This design was run with a modified .lib file in place of the original IHP SG13G2 PDK's. Gate delays, capacitances and power were changed (see the excerpt below), so these are not the results of the original IHP SG13G2. The PDK's .lef, .gds and wire RC files are unchanged.

===== src/rtl/launchpad_key_scheduler.sv =====
`default_nettype none
// ============================================================================
// Module   : launchpad_key_scheduler
// Brief    : Synchronizes/debounces 12 pads, queues one 4-bit code per press.
// Revision : 1.0
// ============================================================================
module launchpad_key_scheduler #(
  parameter int DEBOUNCE_CYCLES = 4,
  parameter int FIFO_DEPTH      = 4
) (
  input  logic        clk,
  input  logic        rst_n,
  input  logic [11:0] pad_in,
  output logic [3:0]  key_code,
  output logic        key_valid,
  input  logic        key_ready,
  output logic [11:0] key_held,
  output logic        any_key,
  output logic        fifo_full,
  output logic        overflow,
  input  logic        clr_overflow
);

  localparam int                 c_ptr_w   = (FIFO_DEPTH > 1) ? $clog2(FIFO_DEPTH) : 1;
  localparam logic [7:0]         c_cnt_max = 8'(DEBOUNCE_CYCLES - 1);
  localparam logic [c_ptr_w:0]   c_depth   = (c_ptr_w + 1)'(FIFO_DEPTH);

  logic [11:0]        r_sync1;
  logic [11:0]        r_sync2;
  logic [7:0]         r_cnt [12];
  logic [11:0]        r_held;
  logic [11:0]        r_pend;
  logic               r_ovf;
  logic [3:0]         r_mem [FIFO_DEPTH];
  logic [c_ptr_w-1:0] r_wptr;
  logic [c_ptr_w-1:0] r_rptr;
  logic [c_ptr_w:0]   r_count;

  logic [11:0] w_held_next;
  logic [11:0] w_rise;
  logic [11:0] w_sel_oh;
  logic [11:0] w_clr;
  logic [3:0]  w_sel;
  logic        w_pop;
  logic        w_push;
  logic        w_lost;

  always_ff @(posedge clk or negedge rst_n) begin
    if (!rst_n) begin
      r_sync1 <= '0;
      r_sync2 <= '0;
    end else begin
      r_sync1 <= pad_in;
      r_sync2 <= r_sync1;
    end
  end

  // A pad flips its held level on the cycle its mismatch count reaches the limit.
  always_comb begin
    w_held_next = r_held;
    for (int i = 0; i < 12; i++) begin
      if ((r_sync2[i] != r_held[i]) && (r_cnt[i] == c_cnt_max)) begin
        w_held_next[i] = r_sync2[i];
      end
    end
  end

  always_ff @(posedge clk or negedge rst_n) begin
    if (!rst_n) begin
      for (int i = 0; i < 12; i++) begin
        r_cnt[i] <= '0;
      end
      r_held <= '0;
    end else begin
      for (int i = 0; i < 12; i++) begin
        if ((r_sync2[i] == r_held[i]) || (r_cnt[i] == c_cnt_max)) begin
          r_cnt[i] <= '0;
        end else begin
          r_cnt[i] <= r_cnt[i] + 8'd1;
        end
      end
      r_held <= w_held_next;
    end
  end

  assign w_rise = w_held_next & ~r_held;

  // Scan from the top so the lowest pending index is the one left selected.
  always_comb begin
    w_sel    = '0;
    w_sel_oh = '0;
    for (int i = 11; i >= 0; i--) begin
      if (r_pend[i]) begin
        w_sel    = 4'(i);
        w_sel_oh = 12'b1 << i;
      end
    end
  end

  assign w_pop  = key_valid & key_ready;
  assign w_push = (|r_pend) & ((r_count < c_depth) | w_pop);
  assign w_clr  = w_push ? w_sel_oh : '0;
  assign w_lost = |(w_rise & r_pend & ~w_clr);

  always_ff @(posedge clk or negedge rst_n) begin
    if (!rst_n) begin
      r_pend <= '0;
      r_ovf  <= 1'b0;
    end else begin
      r_pend <= (r_pend & ~w_clr) | w_rise;
      if (w_lost) begin
        r_ovf <= 1'b1;
      end else if (clr_overflow) begin
        r_ovf <= 1'b0;
      end
    end
  end

  always_ff @(posedge clk) begin
    if (w_push) begin
      r_mem[r_wptr] <= w_sel;
    end
  end

  always_ff @(posedge clk or negedge rst_n) begin
    if (!rst_n) begin
      r_wptr  <= '0;
      r_rptr  <= '0;
      r_count <= '0;
    end else begin
      if (w_push) begin
        r_wptr <= r_wptr + c_ptr_w'(1);
      end
      if (w_pop) begin
        r_rptr <= r_rptr + c_ptr_w'(1);
      end
      if (w_push && !w_pop) begin
        r_count <= r_count + (c_ptr_w + 1)'(1);
      end else if (w_pop && !w_push) begin
        r_count <= r_count - (c_ptr_w + 1)'(1);
      end
    end
  end

  assign key_valid = (r_count != '0);
  assign key_code  = key_valid ? r_mem[r_rptr] : 4'd0;
  assign key_held  = r_held;
  assign any_key   = |r_held;
  assign fifo_full = (r_count == c_depth);
  assign overflow  = r_ovf;

endmodule
`default_nettype wire

===== config.mk =====
export PLATFORM = ihp-sg13g2
export DESIGN_NAME = launchpad_key_scheduler
export DESIGN_NICKNAME = d
export VERILOG_FILES = /design/src/rtl/launchpad_key_scheduler.sv
export SDC_FILE = /design/constraint.sdc
export NUM_CORES = 1
export LEC_CHECK = 0
export BUFFER_PORTS_ARGS = -buffer_cell sg13g2_buf_2
export CORE_MARGIN = 22
export CORE_UTILIZATION = 32
export CTS_BUF_LIST = sg13g2_buf_8
export CTS_CLUSTER_DIAMETER = 200
export DETAILED_ROUTE_END_ITERATION = 8
export LIB_FILES = /design/modified/sg13g2_stdcell_typ_1p20V_25C.lib
export PLACE_DENSITY = 0.57
export SLEW_MARGIN = 5
export SYNTH_ARGS = -nofsm -noshare
export SYNTH_HDL_FRONTEND = slang
export SYNTH_SLANG_ARGS = --single-unit

===== constraint.sdc =====
create_clock -name clk -period 1.5 [get_ports clk]
set_input_delay 0.15 -clock clk [delete_from_list [all_inputs] [get_ports clk]]
set_output_delay 0.15 -clock clk [all_outputs]
set_load 0.005 [all_outputs]

===== ihp-sg13g2_excerpts/config.mk =====
# Excerpt of ihp-sg13g2/config.mk
# A value set with ?= is a default, which the design's own settings replace.
export DONT_USE_CELLS += \
sg13g2_lgcp_1 \
sg13g2_sighold \
sg13g2_slgcp_1 \
sg13g2_dfrbp_2
export IO_PLACER_V ?= Metal2
export IO_PLACER_H ?= Metal3
export MIN_ROUTING_LAYER    ?= Metal2
export MAX_ROUTING_LAYER    ?= Metal5

===== ihp-sg13g2_excerpts/tech.lef =====
# Excerpt of ihp-sg13g2/lef/sg13g2_tech.lef
LAYER Metal1
  TYPE ROUTING ;
  DIRECTION HORIZONTAL ;
  PITCH 0.42 ;
  WIDTH 0.16 ;
END Metal1
LAYER Metal2
  TYPE ROUTING ;
  DIRECTION VERTICAL ;
  PITCH 0.48 ;
  WIDTH 0.20 ;
END Metal2
LAYER Metal3
  TYPE ROUTING ;
  DIRECTION HORIZONTAL ;
  PITCH 0.42 ;
  WIDTH 0.20 ;
END Metal3
LAYER Metal4
  TYPE ROUTING ;
  DIRECTION VERTICAL ;
  PITCH 0.48 ;
  WIDTH 0.20 ;
END Metal4
LAYER Metal5
  TYPE ROUTING ;
  DIRECTION HORIZONTAL ;
  PITCH 0.42 ;
  WIDTH 0.20 ;
END Metal5
# Excerpt of ihp-sg13g2/lef/sg13g2_stdcell.lef
SITE CoreSite
  CLASS CORE ;
  SIZE 0.48 BY 3.78 ;
END CoreSite

===== ihp-sg13g2_excerpts/setRC.tcl =====
# Excerpt of ihp-sg13g2/setRC.tcl
# Resistance in kohm and capacitance in pF, per um of wire. Final timing uses extracted values instead.
set_layer_rc -layer Metal2 -resistance 2.53519E-03 -capacitance 1.69121E-04
set_layer_rc -layer Metal3 -resistance 1.54329E-03 -capacitance 1.82832E-04
set_layer_rc -layer Metal4 -resistance 6.31424E-04 -capacitance 1.66454E-04
set_layer_rc -layer Metal5 -resistance 6.84051E-04 -capacitance 8.57431E-05
set_wire_rc -signal -resistance 2.07259E-03 -capacitance 1.73072E-04
set_wire_rc -clock -resistance 2.48603E-03 -capacitance 1.44812E-04

===== ihp-sg13g2_excerpts/modified/cells.lib =====
/* Modified .lib (not the original IHP SG13G2 values) */
/* Excerpt of the modified library that the flow read. Cells: for some kinds of gate, the type with
   the most total area after synthesis (run 1). Some cells of the worst setup path after layout (run
   1) are included. Delay tables are given for some arcs of that path, cut to the rows and columns
   near its slews and loads. The other tables are samples, cut to their first index points. Other
   cells, attributes and tables are omitted. */
/* /design/modified/sg13g2_stdcell_typ_1p20V_25C.lib (modified) */
library (sg13g2_stdcell_typ_1p20V_25C) {
  delay_model : table_lookup;
  capacitive_load_unit (1,pf);
  leakage_power_unit : "1pW";
  time_unit : "1ns";
  voltage_unit : "1V";
  nom_voltage : 1.2;
  power_lut_template (POWER_7x7ds1) {
    variable_1 : input_transition_time;
    variable_2 : total_output_net_capacitance;
  }
  lu_table_template (TIMING_DELAY_7x7ds1) {
    variable_1 : input_net_transition;
    variable_2 : total_output_net_capacitance;
  }
  power_lut_template (passive_POWER_7x1ds1) {
    variable_1 : input_transition_time;
  }
  cell (sg13g2_a21oi_1) {
    area : 9.072;
    cell_leakage_power : 193.466;
    pin (Y) {
      direction : "output";
      function : "!((A1*A2)+B1)";
      max_capacitance : 0.3;
      timing () {
        related_pin : "A1";
        timing_sense : negative_unate;
        timing_type : combinational;
        cell_rise (TIMING_DELAY_7x7ds1) {
          index_1 ("0.0186, 0.0966, 0.174");
          index_2 ("0.001, 0.0234");
          values ( \
            "0.0534776, 0.203721", \
            "0.0828185, 0.240725", \
            "0.0988797, 0.271835" \
          );
        }
      }
    }
    pin (A1) {
      direction : "input";
      capacitance : 0.00337559;
    }
    pin (A2) {
      direction : "input";
      capacitance : 0.00341543;
    }
    pin (B1) {
      direction : "input";
      capacitance : 0.00322368;
    }
  }
  cell (sg13g2_and2_1) {
    area : 9.072;
    cell_leakage_power : 207.791;
    pin (X) {
      direction : "output";
      function : "(A*B)";
      max_capacitance : 0.3;
      timing () {
        related_pin : "A";
        timing_sense : positive_unate;
        timing_type : combinational;
        cell_rise (TIMING_DELAY_7x7ds1) {
          index_1 ("0.0186, 0.0966, 0.174");
          index_2 ("0.001, 0.0234, 0.039");
          values ( \
            "0.0928165, 0.189115, 0.250299", \
            "0.137882, 0.235543, 0.296621", \
            "0.167455, 0.266273, 0.327667" \
          );
        }
      }
    }
    pin (A) {
      direction : "input";
      capacitance : 0.00249171;
    }
    pin (B) {
      direction : "input";
      capacitance : 0.0024854;
    }
  }
  cell (sg13g2_buf_1) {
    area : 7.2576;
    cell_leakage_power : 110.317;
    pin (X) {
      direction : "output";
      function : "A";
      max_capacitance : 0.3;
      timing () {
        related_pin : "A";
        timing_sense : positive_unate;
        timing_type : combinational;
        cell_rise (TIMING_DELAY_7x7ds1) {
          index_1 ("0.0186, 0.0966");
          index_2 ("0.001, 0.0234, 0.039");
          values ( \
            "0.0487069, 0.113009, 0.155713", \
            "0.0813148, 0.146243, 0.189017" \
          );
        }
      }
    }
    pin (A) {
      direction : "input";
      capacitance : 0.00255763;
    }
  }
  cell (sg13g2_dfrbpq_1) {
    area : 48.9888;
    cell_leakage_power : 530.937;
    pin (Q) {
      direction : "output";
      function : "IQ";
      max_capacitance : 0.3;
      timing () {
        related_pin : "CLK";
        timing_sense : non_unate;
        timing_type : rising_edge;
        cell_fall (TIMING_DELAY_7x7ds1) {
          index_1 ("0.0186, 0.0966");
          index_2 ("0.001, 0.0234");
          values ( \
            "0.151199, 0.204936", \
            "0.188056, 0.241916" \
          );
        }
      }
    }
    pin (CLK) {
      direction : "input";
      capacitance : 0.00299125;
      internal_power () {
        rise_power (passive_POWER_7x1ds1) {
          index_1 ("0.0186, 0.0966, 0.174");
          values ( \
            "0.0156865, 0.0151379, 0.0151754" \
          );
        }
      }
    }
    pin (D) {
      direction : "input";
      capacitance : 0.00153319;
    }
    pin (RESET_B) {
      direction : "input";
      capacitance : 0.00549359;
    }
    ff (IQ,IQN) {
      clear : "RESET_B'";
      clocked_on : "CLK";
      next_state : "D";
    }
  }
  cell (sg13g2_inv_1) {
    area : 5.4432;
    cell_leakage_power : 99.5451;
    pin (Y) {
      direction : "output";
      function : "!(A)";
      max_capacitance : 0.3;
      timing () {
        related_pin : "A";
        timing_sense : negative_unate;
        timing_type : combinational;
        cell_rise (TIMING_DELAY_7x7ds1) {
          index_1 ("0.0186, 0.0966, 0.174");
          index_2 ("0.001, 0.0234, 0.039");
          values ( \
            "0.0238551, 0.0984804, 0.148639", \
            "0.0462067, 0.14776, 0.199917", \
            "0.0573728, 0.186795, 0.245035" \
          );
        }
      }
    }
    pin (A) {
      direction : "input";
      capacitance : 0.00321154;
    }
  }
  cell (sg13g2_mux2_1) {
    area : 18.144;
    cell_leakage_power : 206.925;
    pin (X) {
      direction : "output";
      function : "(!S*A0)+(S*A1)";
      max_capacitance : 0.3;
      timing () {
        related_pin : "A0";
        timing_sense : positive_unate;
        timing_type : combinational;
        cell_rise (TIMING_DELAY_7x7ds1) {
          index_1 ("0.0186, 0.0966, 0.174");
          index_2 ("0.001, 0.0234");
          values ( \
            "0.0692086, 0.131073", \
            "0.100319, 0.162475", \
            "0.121489, 0.184428" \
          );
        }
      }
    }
    pin (A0) {
      direction : "input";
      capacitance : 0.00336447;
    }
    pin (A1) {
      direction : "input";
      capacitance : 0.00349038;
    }
    pin (S) {
      direction : "input";
      capacitance : 0.00611088;
    }
  }
  cell (sg13g2_nand2_1) {
    area : 7.2576;
    cell_leakage_power : 63.3716;
    pin (Y) {
      direction : "output";
      function : "!(A*B)";
      max_capacitance : 0.3;
      timing () {
        related_pin : "A";
        timing_sense : negative_unate;
        timing_type : combinational;
        cell_fall (TIMING_DELAY_7x7ds1) {
          index_1 ("0.0186, 0.0966, 0.174");
          index_2 ("0.001, 0.0234");
          values ( \
            "0.0358777, 0.147729", \
            "0.0629881, 0.197063", \
            "0.0782695, 0.239426" \
          );
        }
      }
    }
    pin (A) {
      direction : "input";
      capacitance : 0.00352083;
    }
    pin (B) {
      direction : "input";
      capacitance : 0.00363331;
    }
  }
  cell (sg13g2_nor2_1) {
    area : 7.2576;
    cell_leakage_power : 141.799;
    pin (Y) {
      direction : "output";
      function : "!(A+B)";
      max_capacitance : 0.3;
      internal_power () {
        related_pin : "B";
        rise_power (POWER_7x7ds1) {
          index_1 ("0.0186, 0.0966");
          index_2 ("0.001, 0.0234");
          values ( \
            "0.00343525, 0.00407778", \
            "0.00330696, 0.00368824" \
          );
        }
      }
    }
    pin (A) {
      direction : "input";
      capacitance : 0.00301027;
    }
    pin (B) {
      direction : "input";
      capacitance : 0.00288987;
    }
  }
  cell (sg13g2_nor4_2) {
    area : 21.7728;
    pin (Y) {
      direction : "output";
      function : "!(A+B+C+D)";
      max_capacitance : 0.6;
      timing () {
        related_pin : "B";
        timing_sense : negative_unate;
        timing_type : combinational;
        cell_rise (TIMING_DELAY_7x7ds1) {
          index_1 ("0.0186, 0.0966");
          index_2 ("0.001, 0.0468");
          values ( \
            "0.11385, 0.407894", \
            "0.140996, 0.436462" \
          );
        }
      }
    }
    pin (A) {
      direction : "input";
      capacitance : 0.00570129;
    }
    pin (B) {
      direction : "input";
      capacitance : 0.00565999;
    }
    pin (C) {
      direction : "input";
      capacitance : 0.00561534;
    }
    pin (D) {
      direction : "input";
      capacitance : 0.00547863;
    }
  }
  cell (sg13g2_o21ai_1) {
    area : 9.072;
    cell_leakage_power : 138.038;
    pin (Y) {
      direction : "output";
      function : "!((A1+A2)*B1)";
      max_capacitance : 0.3;
      timing () {
        related_pin : "A2";
        timing_sense : negative_unate;
        timing_type : combinational;
        cell_rise (TIMING_DELAY_7x7ds1) {
          index_1 ("0.0186, 0.0966");
          index_2 ("0.001, 0.0234");
          values ( \
            "0.0894802, 0.331037", \
            "0.134483, 0.385548" \
          );
        }
      }
    }
    pin (A1) {
      direction : "input";
      capacitance : 0.00357384;
    }
    pin (A2) {
      direction : "input";
      capacitance : 0.00354104;
    }
    pin (B1) {
      direction : "input";
      capacitance : 0.00340221;
    }
  }
  cell (sg13g2_or4_1) {
    area : 14.5152;
    cell_leakage_power : 153.895;
    pin (X) {
      direction : "output";
      function : "(A+B+C+D)";
      max_capacitance : 0.3;
      timing () {
        related_pin : "A";
        timing_sense : positive_unate;
        timing_type : combinational;
        cell_rise (TIMING_DELAY_7x7ds1) {
          index_1 ("0.0186, 0.0966");
          index_2 ("0.001, 0.0234, 0.039");
          values ( \
            "0.06755, 0.137191, 0.181376", \
            "0.11063, 0.180118, 0.224318" \
          );
        }
      }
    }
    pin (A) {
      direction : "input";
      capacitance : 0.00258785;
    }
    pin (B) {
      direction : "input";
      capacitance : 0.00249715;
    }
    pin (C) {
      direction : "input";
      capacitance : 0.00246439;
    }
    pin (D) {
      direction : "input";
      capacitance : 0.00238229;
    }
  }
  cell (sg13g2_tiehi) {
    area : 7.2576;
    cell_leakage_power : 98.7124;
    pin (L_HI) {
      direction : "output";
      function : "1";
    }
  }
  cell (sg13g2_xor2_1) {
    area : 14.5152;
    cell_leakage_power : 157.094;
    pin (X) {
      direction : "output";
      function : "(A^B)";
      max_capacitance : 0.3;
      timing () {
        related_pin : "A";
        timing_sense : non_unate;
        timing_type : combinational;
        cell_rise (TIMING_DELAY_7x7ds1) {
          index_1 ("0.0186, 0.0966, 0.174");
          index_2 ("0.001, 0.0234, 0.039");
          values ( \
            "0.0487427, 0.158254, 0.233257", \
            "0.0724919, 0.185727, 0.260974", \
            "0.0870255, 0.208853, 0.284731" \
          );
        }
      }
      internal_power () {
        related_pin : "B";
        rise_power (POWER_7x7ds1) {
          index_1 ("0.0186, 0.0966, 0.174");
          index_2 ("0.001, 0.0234, 0.039");
          values ( \
            "0.00660518, 0.00621598, 0.00601477", \
            "0.00595742, 0.00590582, 0.00577582", \
            "0.00581274, 0.00583243, 0.00573702" \
          );
        }
      }
    }
    pin (A) {
      direction : "input";
      capacitance : 0.00563036;
    }
    pin (B) {
      direction : "input";
      capacitance : 0.0050329;
    }
  }
}

Results with the modified .lib:
Word level (Yosys, flattened, before mapping) --
Memory sizes are Yosys's and may differ from the RTL's. Cells that the tools add are included.
Operators by class: $add $sub $neg 16, $mul 0, divide/modulo/power cells 0, order comparisons 1, equality and inequality tests 37, shifts and indexed selects 0, mux-type cells 56, bitwise gates (word level) 10, reductions and logical operators 34
Operators by type and width (number):
- two-way mux 12 bit | 13
- adder 8 x 1 -> 8 bit, second input constant | 12
- == test 8 x 2 -> 1 bit, second input constant | 12
- two-way mux 8 bit | 12
- two-way mux 4 bit | 13
- AND 12 bit | 4
- OR reduction 12 bit | 3
- NOT 12 bit | 2
- two-way mux 1 bit | 16
- logical AND 1 bit | 14
- == test 1 bit | 12
- logical OR 1 bit | 12
- inequality test 1 bit | 12
- bitwise OR 12 bit | 1
- two-way mux 3 bit | 2
- adder 2 x 1 -> 2 bit, second input constant | 2
- nonzero test 2 bit | 2
- adder 3 x 1 -> 3 bit, second input constant | 1
- == test 3 bit, second input constant | 1
- < comparator 3 bit, second input constant | 1
- nonzero test 3 bit | 1
- subtractor 3 x 1 -> 3 bit, second input constant | 1
- AND 1 bit | 2
- zero test 1 bit | 2
- bitwise OR 1 bit | 1
Word-level totals: register bits 152, bits in latches 0, bits in writable memories 16, bits in read-only memories 0, word-level logic and storage cells 175, memories 1
Memories:
- r_mem | words 4, width 4, rd ports 1, clocked after memory_dff 0, write ports 1, line 34 | logic [3:0] r_mem [FIFO_DEPTH];

Longest topological paths before layout --
Gate-level depths: netlist (run 1).
word-level depth 17, mapped depth 8

Worst setup path before layout (run 1) --
No wires, ideal clock.
kind flip-flop to flip-flop, start register r_pend[3], end memory r_mem[1][1], arrival time 1.250 ns, path slack 0.131 ns, stages on the path, launching flop included 9, buffers on the path 2, clock period less this slack 1.369 ns, path through dfrbpq_1 nor4_2 and3_1 buf_4 nor2_1 nand2_1 or2_1 buf_2 mux2_1
On the way: cells in the longest elaborated chain, start to end 4, elaborated cells on any way between the ends 8
RTL lines:
- from (decl) | line 32 | logic [11:0] r_pend;
- from (signal assigned) | line 110 | r_pend <= (r_pend & ~w_clr) | w_rise;
- OR reduction 12 bit / two-way mux 4 bit (equally long branches) | line 101, 93
- AND 1 bit / two-way mux 4 bit (equally long branches) | line 101, 93
- two-way mux 1 bit / two-way mux 4 bit (equally long branches) | line 120, 93
- two-way mux 1 bit (not written as such) / two-way mux 4 bit (equally long branches) | line 121, 93
- to (decl) | line 34
Several ways; a longest one is shown, not always the timed one.

Worst setup path after layout (run 1) --
start register r_pend[5], end register r_pend[10]
On the way: cells in the longest elaborated chain, start to end 10, elaborated cells on any way between the ends 12
RTL lines:
- two-way mux 12 bit (6 in a row) | line 93 | if (r_pend[i]) begin
- two-way mux 12 bit (*) | line 102 | assign w_clr = w_push ? w_sel_oh : '0;
- NOT 12 bit (*) | line 110
- AND 12 bit (*) | line 110
- bitwise OR 12 bit (*) | line 110
Every way passes the cells marked *; elsewhere a longest branch is shown, timed or not. A chain may end at the register's enable or synchronous reset.

The excerpt's cells in the synthesized netlist (run 1) --
Instances and area:
- dfrbpq_1 | number 168, area 8230.1 µm²
- nor2_1 | number 124, area 899.9 µm²
- xor2_1 | number 52, area 754.8 µm²
- mux2_1 | number 28, area 508.0 µm²
- nand2_1 | number 51, area 370.1 µm²
- or4_1 | number 19, area 275.8 µm²
- o21ai_1 | number 24, area 217.7 µm²
- buf_1 | number 18, area 130.6 µm²
- inv_1 | number 20, area 108.9 µm²
- nor4_2 | number 2, area 43.5 µm²
- and2_1 | number 4, area 36.3 µm²
- a21oi_1 | number 3, area 27.2 µm²
- tiehi | number 1, area 7.3 µm²
- other types (21) | number 172, area 2035.7 µm²
- all cells | number 686, area 13646.1 µm²

Cell delays on the worst setup path of the routed design (run 1) --
With extracted wires. A load is pins plus wire; the timer also models wire resistance, so a delay can differ from the table's value at that load.
Start of the path: kind flip-flop to flip-flop, launch clock arrival 0.3054 ns
Arc by arc:
- dfrbpq_1 | timing arc CLK->Q, edges rise->fall, input wire delay 0.0000 ns, input slew 0.0262 ns, fanout 4, load capacitance 0.0186 pF, cell delay 0.1969 ns
- nor4_2 | timing arc B->Y, edges fall->rise, input wire delay 0.0001 ns, input slew 0.0635 ns, fanout 4, load capacitance 0.0201 pF, cell delay 0.2525 ns
- nand2_2 | timing arc B->Y, edges rise->fall, input wire delay 0.0002 ns, input slew 0.2381 ns, fanout 3, load capacitance 0.0114 pF, cell delay 0.1315 ns
- o21ai_1 | timing arc A2->Y, edges fall->rise, input wire delay 0.0001 ns, input slew 0.0810 ns, fanout 1, load capacitance 0.0051 pF, cell delay 0.1715 ns
- buf_2 | timing arc A->X, edges rise->rise, input wire delay 0.0000 ns, input slew 0.1413 ns, fanout 2, load capacitance 0.0115 pF, cell delay 0.1215 ns
- buf_1 | timing arc A->X, edges rise->rise, input wire delay 0.0002 ns, input slew 0.0382 ns, fanout 1, load capacitance 0.0063 pF, cell delay 0.0720 ns
- buf_1 | timing arc A->X, edges rise->rise, input wire delay 0.0001 ns, input slew 0.0344 ns, fanout 1, load capacitance 0.0031 pF, cell delay 0.0612 ns
- buf_1 | timing arc A->X, edges rise->rise, input wire delay 0.0000 ns, input slew 0.0226 ns, fanout 1, load capacitance 0.0064 pF, cell delay 0.0657 ns
- buf_1 | timing arc A->X, edges rise->rise, input wire delay 0.0001 ns, input slew 0.0342 ns, fanout 1, load capacitance 0.0058 pF, cell delay 0.0690 ns
- buf_1 | timing arc A->X, edges rise->rise, input wire delay 0.0001 ns, input slew 0.0325 ns, fanout 1, load capacitance 0.0054 pF, cell delay 0.0672 ns
- buf_1 | timing arc A->X, edges rise->rise, input wire delay 0.0000 ns, input slew 0.0311 ns, fanout 1, load capacitance 0.0051 pF, cell delay 0.0656 ns
- nand2_1 | timing arc A->Y, edges rise->fall, input wire delay 0.0000 ns, input slew 0.0297 ns, fanout 1, load capacitance 0.0062 pF, cell delay 0.0663 ns
End of the path: arrival time 1.6474 ns, required time 1.6836 ns, path slack 0.0362 ns

Results with the modified .lib:
==> flow_summary.yaml, run 1 <==
outcome:
  outcome: "complete, but fails checks"
  violations: "fanout limit"
sta:
  tightest_slew_ps: 577
  fmax_ghz: 0.683
  setup_slack_ps: 36.2
  finalCritPeriodShare: 0.976
  setup_violations: 0
  fanout_violations: 1
  period_needed_ps: 1460
  tns_ps: 0
  rsz0062_at_grt: "yes"
  slew_viol_final: 0
  skew_ps: 6.67
  relSlewSlack: 0.770
  timing.hold.ws_ps: 188
  hold_viol_final: 0
logic_synthesis:
  synth_area_leaders: "dfrbpq_1 (60%), nor2_1 (6.6%), xor2_1 (5.5%)"
  yosysTopAreaCell: "dfrbpq_1"
  netlist.area_leader.share: 0.603
  synth-simple-area-share: 0.202
  ys_warn_count: 1
  synth-seq-cells: 168
  synth_comb_area_leader: "simple AND/OR/NAND/NOR gates"
  synth_compound_area_frac: 0.0206
  synthXorXnorAreaFrac: 0.103
  ys.flop_type: "dfrbpq_1"
  avgSynthCellArea_sq_um: 19.9
  syn_inst: 686
  ys_types: 34
  synth_mux_area_frac: 0.0484
  netlist_area_sq_mm: 0.0136
  yosysSeqAreaShare: 0.603
clock_tree:
  worstSkewPairLatency_ps: 310
  cts_tree: "done"
  root_buffer: "buf_8"
  cts.reportedPaths.clkPinSlew_ps: 30
  clk_path_buf_depth: 3
  htree_levels: 5
  cts.sinks: 168
  numCtsBuffers: 49
floorplan:
  die_area_sq_mm: 0.0628
  boundaryPins: 36
  rows: 54
  die_w_um: 251
  initial_utilization: 0.324
  design.core.area_sq_mm: 0.0421
  die_y_um: 251
  nWellTaps: 0
power:
  pwr-share-comb: 0.158
  p_clk_frac: 0.240
  power_per_cell_area_mw_per_mm2: 1160
  seq_power_share: 0.602
  ir_drop_uv: 11300
  p_leak_nw: 2820
  p_sw_mw: 3.19
  p_int_mw: 15.1
  switching_share: 0.175
  power_mw: 18.3
route:
  drtIter0Drc: 127
  via_per_inst: 5.76
  ant_nets: 0
  metal4WireLength_um: 89
  wl_metal3_um: 9080
  drt-pass1-iter-count: 4
  finalWirelength_um: 19700
  drc: 0
  routedWlPerCell_um: 23.4
  vias: 4849
  wl_metal2_um: 10500
global_routing:
  grt_pass1_wl_um: 31600
  grt_start_max_net_pins: 17
  grt_use_total: 0.0433
  antenna_found_initial: 0
  overflow: 0
  grt_pass1_vias: 5205
layout:
  nFillCells: 2619
  multi_input_area_sq_mm: 0.00512
  antenna_cells: 0
  drive_gt1_frac: 0.121
  stdcell_area_sq_mm: 0.0157
  nNetsFinal: 852
  area_growth_pct: 15.4
  ff_latch_area_sq_mm: 0.00823
worst_hold_path:
  hp-class: "reg2reg"
place:
  dpl.hpwl_um: 14300
  gp_congestion: 0.474
  dpl_cell_area_sq_mm: 0.0142
  port_buffers: 35
  place_ws_ps: -15.3
worst_setup_path:
  crit_type: "reg2reg"
  critPathCaptureType: "register"
  cp_max_fo: 4
  cp.required_ps: 1680
  arrival_ps: 1650
  cp-start-kind: "register"
job:
  cap_violations: 0
==> logic make-up (layout without fill, tap and decap cells) <==
logic type      after synthesis  after routing
buf+inv                      42            183
flops                       168            168
mux                          32             32
other cells                   1             16
simple gates                316            316
compound gates               30             30
xor+xnor                     97             97
==> metal layers <==
layer,GRT usage,part of all wire,up-vias
Metal2,0.100,0.53,2109
Metal5,0,0,-
Metal3,0.0754,0.46,19
Metal1,-,-,2721
Metal4,0,0.0045,0
==> synth_stat cells (2+ instances only) <==
library cell and count:
and2_1 4, nand3_1 31, o21ai_1 24, or2_1 5, nor2_1 124, nand4_1 13, mux4_1 4, a21o_1 2
xnor2_1 45, nor2_2 2, nand2b_1 15, nand3b_1 4, buf_1 18, xor2_1 52, nor2b_1 18, buf_4 2
nor3_1 12, mux2_1 28, dfrbpq_1 168, nand2_1 51, nor4_1 11, a21oi_1 3, nor4_2 2, inv_1 20
or4_1 19
==> final cells by class <==
class / instances / area share
flip-flops and latches: 168 / 0.523
multi-input cells: 475 / 0.325
clock buffers: 49 / 0.0734
repair buffers: 106 / 0.0614
tie cells: 16 / 0.00738
inverters: 20 / 0.00692
clock inverters: 8 / 0.00277
==> worst max-delay path: stages, from the launching register on <==
cell and delay, ps:
dfrbpq_1 200, nor4_2 250, nand2_2 130, o21ai_1 170, buf_2 120, buf_1 70
buf_1 60, buf_1 70, buf_1 70, buf_1 70, buf_1 70, nand2_1 70
==> cells in the final DEF (no fill, tap or decap), drive strengths merged, types with 2 or more instances in the layout <==
| master | count |
|---|---|
| dlygate4sd3 | 12 |
| xnor2 | 45 |
| nor2b | 18 |
| nand4 | 13 |
| nor4 | 13 |
| or2 | 6 |
| a21oi | 3 |
| mux2 | 28 |
| and2 | 4 |
| nor3 | 12 |
| a21o | 2 |
| mux4 | 4 |
| nand3b | 4 |
| or4 | 20 |
| dfrbpq | 168 |
| nand2 | 52 |
| nand3 | 31 |
| nor2 | 126 |
| nand2b | 15 |
| buf | 143 |
| xor2 | 52 |
| inv | 28 |
| tiehi | 16 |
| o21ai | 24 |
==> sequential cells by signal, summed over array words and instances, names as in the netlist <==
register  flops
overflow      1
key_held     12
r_cnt        96
r_mem        16
r_wptr        2
r_sync1      12
r_sync2      12
r_count       3
r_rptr        2
r_pend       12
==> worst paths after layout <==
check / to / slack (ps) / from / depth (start not counted)
max: r_pend[10] / 40 / r_pend[5] / 11
min: r_sync2[8] / 190 / r_sync1[8] / 0
min reg2reg: r_sync2[8] / 190 / r_sync1[8] / 0
min in group asynchronous: r_cnt[42] / 220 / rst_n / 2
max reg2reg: r_pend[10] / 40 / r_pend[5] / 11
max in group asynchronous: r_cnt[92] / 950 / rst_n / 3
==> power by group through the flow <==
stage | Sequential, mW | Combinational, mW | Clock (mW)
2_1_floorplan | 10.9 | 2.20 | 0
3_5_place_dp | 11.1 | 2.75 | 0
4_1_cts | 11.0 | 2.81 | 4.47
6_report | 11.0 | 2.88 | 4.39
5_1_grt | 11.1 | 3.21 | 4.66
3_3_place_gp | 11.1 | 2.74 | 0
==> stage by stage <==
step | cells | util
after CTS | 825 | 0.370
final | 842 | 0.374
after floorplan | 701 | -
after global routing | 842 | 0.374
after global placement | 754 | 0.337
after detailed placement | 754 | 0.337
==> repair_timing <==
action,CTS,global route
setup buffers,2,19
endpoints found under the hold margin,12,0
pin swaps,1,6
hold buffers,12,0
setup endpoints to repair,1,15
gates resized for setup,0,3
No activity file was read; power rests on OpenSTA's default activity.
==> run 2: changes to the inputs <==
GPL_TIMING_DRIVEN = 0   (was not set)
Results with the modified .lib:
==> flow_summary.yaml, run 2 (synthesized netlist as in run 1, its figures left out) <==
power:
  pwr-share-comb: 0.166
  power_mw: 18.4
  switching_share: 0.176
  p_int_mw: 15.2
  p_leak_nw: 2810
  power_per_cell_area_mw_per_mm2: 1150
  p_clk_frac: 0.240
  ir_drop_uv: 14000
  p_sw_mw: 3.24
  seq_power_share: 0.594
worst_setup_path:
  rrSetupSlack_ps: 90
  cp-start-kind: "register"
  arrival_ps: 1600
  critPathCaptureType: "register"
  regToRegStartpoint: "r_pend[6]"
  reg2reg_to: "r_pend[10]"
  cp.required_ps: 1690
  crit_slowest_cell: "nor4_2"
  slowest_delay_ps: 220
  cp_max_fo: 5
  crit_chain: "nor4_2 > buf_2 > nand2_2 > o21ai_1 > buf_2 > buf_1 > buf_1 > buf_1 > buf_1 > buf_1 > nand2_1"
  reg2regPathDepth: 11
  path_common_cell: "buf_1"
  crit_type: "reg2reg"
route:
  via_per_inst: 5.73
  metal4WireLength_um: 189
  vias: 4914
  drc: 0
  routedWlPerCell_um: 23.4
  drtIter0Drc: 189
  finalWirelength_um: 20000
  wl_metal2_um: 10700
  wl_metal3_um: 9150
  drt-pass1-iter-count: 4
  ant_nets: 0
clock_tree:
  worstSkewPairLatency_ps: 310
  cts.sinks: 168
  cts.reportedPaths.clkPinSlew_ps: 30
  root_buffer: "buf_8"
  htree_levels: 5
  cts_tree: "done"
  clk_path_buf_depth: 3
  numCtsBuffers: 49
layout:
  utilization: 0.378
  layout_common_cells: "dfrbpq_1 (167), nor2_1 (124), buf_1 (66)"
  drive_gt1_frac: 0.124
  area_growth_pct: 16.8
  reg_top3: "r_cnt: 96 flops, r_mem: 16 flops"
  nNetsFinal: 867
  largest_reg_flops: 96
  antenna_cells: 0
  regMostFlops: "r_cnt"
  nFillCells: 2599
  mostFrequentLayoutCell: "dfrbpq_1"
  stdcell_area_sq_mm: 0.0159
worst_hold_path:
  hp-class: "in2reg"
  hold_end: "r_rptr[1]"
  whs_path_depth: 3
  worstHoldStart: "key_ready"
global_routing:
  overflow: 0
  grt_use_total: 0.0444
  grt_start_max_net_pins: 17
  grt_pass1_wl_um: 32600
  grt_pass1_vias: 5289
  antenna_found_initial: 0
job:
  cap_violations: 0
floorplan:
  rows: 54
  die_y_um: 251
  die_area_sq_mm: 0.0628
  die_w_um: 251
  nWellTaps: 0
  boundaryPins: 36
  design.core.area_sq_mm: 0.0421
  initial_utilization: 0.324
sta:
  period_needed_ps: 1410
  relSlewSlack: 0.842
  finalCritPeriodShare: 0.940
  setup_violations: 0
  timing.hold.ws_ps: 34.3
  fmax_ghz: 0.709
  fanout_violations: 1
  slew_viol_final: 0
  skew_ps: 5.55
  hold_viol_final: 0
  tightest_slew_ps: 397
place:
  port_buffers: 34
  dpl.hpwl_um: 14300
  dpl_cell_area_sq_mm: 0.0143
  gp_congestion: 0.474
outcome:
  violations: "fanout limit"
  outcome: "complete, but fails checks"
-- run 2: how the worst max path moves through the flow --
stage | from | endpoint | slack [ps]
2_1_floorplan | r_pend[3] | r_mem[1][1] | 130
3_3_place_gp | rst_n | r_cnt[19] | -930
3_5_place_dp | r_count[2] | overflow | -180
4_1_cts | r_count[2] | r_pend[2] | 4
5_1_grt | r_count[2] | overflow | -0.8
6_report | r_pend[6] | r_pend[10] | 90
-- run 2: critical path: cells and delay by family (launching register included) --
family,cells,cell delay (ps)
flops,1,210
buf+inv,7,590
simple gates,3,350
compound gates,1,150
-- run 2: metal layers --
| metal | vias to the layer above | track usage | share of wire |
|---|---|---|---|
| Metal4 | 0 | 0 | 0.0094 |
| Metal5 | - | 0 | 0 |
| Metal3 | 22 | 0.0764 | 0.46 |
| Metal2 | 2150 | 0.104 | 0.53 |
| Metal1 | 2742 | - | - |
-- run 2: power groups by stage --
stage          logic [mW]  registers [mW]  clock network (mW)
2_1_floorplan        2.20            10.9                   0
3_3_place_gp         2.90            11.0                   0
3_5_place_dp         2.95            11.0                   0
4_1_cts              3.03            10.9                4.48
5_1_grt              3.41            11.0                4.69
6_report             3.06            10.9                4.41
-- run 2: timing repair --
item	in CTS	in global routing
endpoints found under the hold margin	12	0
pin swaps	2	10
hold buffers	12	0
setup buffers	14	12
gates resized for setup	5	9
setup endpoints to repair	17	16
-- run 2: metrics by stage --
stage | cells | setup TNS [ps] | setup WS, ps
global route | 857 | -0.842 | -0.842
CTS | 848 | 0 | 3.96
detailed placement | 765 | -451 | -183
finish | 857 | 0 | 89.3
floorplan | 701 | 0 | 131
global placement | 735 | -129680 | -931
-- run 2: layout make-up --
cell class	instances	area (sq um)	share of cell area
sequential	168	8230	0.516
buffer	21	194	0.0122
tie	16	116	0.00729
multi-input combinational	475	5150	0.323
clock inverter	8	43.5	0.00273
clock buffer	49	1160	0.0725
inverter	20	109	0.00683
timing repair buffer	100	934	0.0586
==> run 3: changes to the inputs <==
ABC_AREA = 1   (was not set)
CTS_CLUSTER_DIAMETER = not set   (was 200)
Results with the modified .lib:
==> flow_summary.yaml, run 3 <==
power:
  switching_share: 0.197
  power_mw: 18.9
  p_clk_frac: 0.233
  seq_power_share: 0.578
  power_per_cell_area_mw_per_mm2: 1200
  ir_drop_uv: 19900
  p_int_mw: 15.2
  pwr-share-comb: 0.190
  p_leak_nw: 2810
  p_sw_mw: 3.73
worst_setup_path:
  slowest_delay_ps: 180
  cp-start-kind: "register"
  cp_max_fo: 4
  crit_chain: "nor2_2 > nand2_2 > nor2_1 > nand2_2 > nor3_2 > nor3_1 > nor2_1 > nand2_1 > nor3_1 > nand2_1"
  crit_slowest_cell: "dfrbpq_1"
  reg2regPathDepth: 10
  cp.required_ps: 1680
  crit_type: "reg2reg"
  critPathCaptureType: "register"
  arrival_ps: 1580
global_routing:
  overflow: 0
  grt_pass1_vias: 5595
  grt_start_max_net_pins: 17
  antenna_found_initial: 0
  grt_pass1_wl_um: 33700
  grt_use_total: 0.0458
sta:
  finalCritPeriodShare: 0.931
  tns_ps: 0
  period_needed_ps: 1400
  fanout_violations: 1
  setup_violations: 0
  fmax_ghz: 0.716
  slew_viol_final: 0
  rsz0062_at_grt: "yes"
  skew_ps: 7.23
  relSlewSlack: 0.845
  hold_viol_final: 0
  tightest_slew_ps: 390
floorplan:
  boundaryPins: 36
  design.core.area_sq_mm: 0.0420
  die_w_um: 250
  rows: 54
  die_y_um: 250
  initial_utilization: 0.324
  die_area_sq_mm: 0.0626
  nWellTaps: 0
logic_synthesis:
  netlist.area_leader.share: 0.604
  ys_warn_count: 1
  netlist_top_cells_count: "nor2_1 (175), dfrbpq_1 (168), nor3_1 (105), inv_1 (104), nand2_1 (96)"
  yosysSeqAreaShare: 0.604
  ys_types: 30
  synth-seq-cells: 168
  yosysMostFrequentCell: "nor2_1"
  syn_inst: 825
  avgSynthCellArea_sq_um: 16.5
  netlist_area_sq_mm: 0.0136
  yosysTopAreaCell: "dfrbpq_1"
  ys.flop_type: "dfrbpq_1"
  synth_area_leaders: "dfrbpq_1 (60%), nor2_1 (9.3%), nor3_1 (7.0%)"
place:
  dpl_cell_area_sq_mm: 0.0143
  place_inst: 904
  dpl.hpwl_um: 15100
  gp_congestion: 0.481
  port_buffers: 35
clock_tree:
  cts.reportedPaths.clkPinSlew_ps: 30
  cts.sinks: 168
  numCtsBuffers: 49
  htree_levels: 5
  worstSkewPairLatency_ps: 310
  root_buffer: "buf_8"
  cts_tree: "done"
  clk_path_buf_depth: 3
layout:
  reg_top3: "r_cnt: 96 flops, r_mem: 16 flops"
  stdcell_area_sq_mm: 0.0158
  drive_gt1_frac: 0.138
  regMostFlops: "r_cnt"
  final_cells: 980
  layout_common_cells: "nor2_1 (175), dfrbpq_1 (168), inv_1 (110)"
  antenna_cells: 0
  nNetsFinal: 990
  largest_reg_flops: 96
  mostFrequentLayoutCell: "nor2_1"
  area_growth_pct: 15.9
job:
  cap_violations: 0
route:
  routedWlPerCell_um: 20.8
  drc: 0
  drtIter0Drc: 188
  drt-pass1-iter-count: 4
  vias: 5366
  ant_nets: 0
  via_per_inst: 5.48
  finalWirelength_um: 20400
worst_hold_path:
  whs_path_depth: 3
  hp-class: "in2reg"
outcome:
  violations: "fanout limit"
  outcome: "complete, but fails checks"
-- run 3: cell count changes after synthesis, sizes merged, moves of 21 or more --
cell / delta
nor3: +101
nand2: +53
nor2: +57
a21oi: +21
xnor2: -33
inv: +92
xor2: -47
nand3: -24
-- run 3: worst paths after layout --
kind,startpoint,end,slack (ps)
worst max-delay path,r_pend[4],overflow,100
worst min-delay path,key_ready,r_rptr[0],100
worst max register to register,r_pend[4],overflow,100
worst min register to register,r_sync1[8],r_sync2[8],190
max in group asynchronous,rst_n,r_sync1[1],340
min in group asynchronous,rst_n,r_sync2[5],330
-- run 3: critical path: cells and delay by family (launching register included) --
| kind | cells | cell delay [ps] |
|---|---|---|
| flops | 1 | 180 |
| simple gates | 10 | 1110 |
-- run 3: layout make-up --
| class | instances | area, sq um |
|---|---|---|
| Inverter | 112 | 639 |
| Buffer | 8 | 58.1 |
| Tie cell | 16 | 116 |
| Timing Repair Buffer | 83 | 798 |
| Clock buffer | 49 | 1160 |
| Multi-Input combinational cell | 536 | 4740 |
| Clock inverter | 8 | 43.5 |
| Sequential cell | 168 | 8230 |
| Fill cell | 2666 | 26300 |
-- run 3: metrics by stage --
step / util / worst slack [ps] / hold slack (ps)
CTS: 0.373 / 14.5 / 72.9
global route: 0.375 / -28.3 / 88.0
floorplan: - / 222 / 180
finish: 0.375 / 103 / 96.4
detailed placement: 0.339 / -54.1 / 181
global placement: 0.334 / -926 / 181
-- run 3: metal layers --
layer	up-vias	wire length, um	GRT usage
Metal1	3045	-	-
Metal2	2301	11300	0.113
Metal3	20	8970	0.0743
Metal4	0	80	0
Metal5	-	0	0
-- run 3: kinds of logic (layout without fill, tap and decap cells) --
group,Yosys count,in the layout,share of synthesized area
and+or+nand+nor,463,463,0.281
muxes,9,9,0.0120
buffers and inverters,120,260,0.0509
other,1,16,0.000533
xor gates and xnor gates,17,17,0.0181
DFF,168,168,0.604
AOI/OAI and AO/OA,47,47,0.0325
-- run 3: power by group through the flow --
stage          Clock, mW  Combinational (mW)  Sequential, mW
2_1_floorplan          0                2.56            10.9
3_5_place_dp           0                3.48            11.0
6_report            4.41                3.59            10.9
5_1_grt             4.68                4.07            11.0
3_3_place_gp           0                3.38            11.0
4_1_cts             4.48                3.51            11.0
-- run 3: repair_timing --
action	4_1_cts	5_1_grt
gates cloned	0	0
setup endpoints to repair	1	11
hold buffers	12	0
pin swaps	0	6
setup buffers	0	7
endpoints found under the hold margin	12	0
resized for setup	1	12
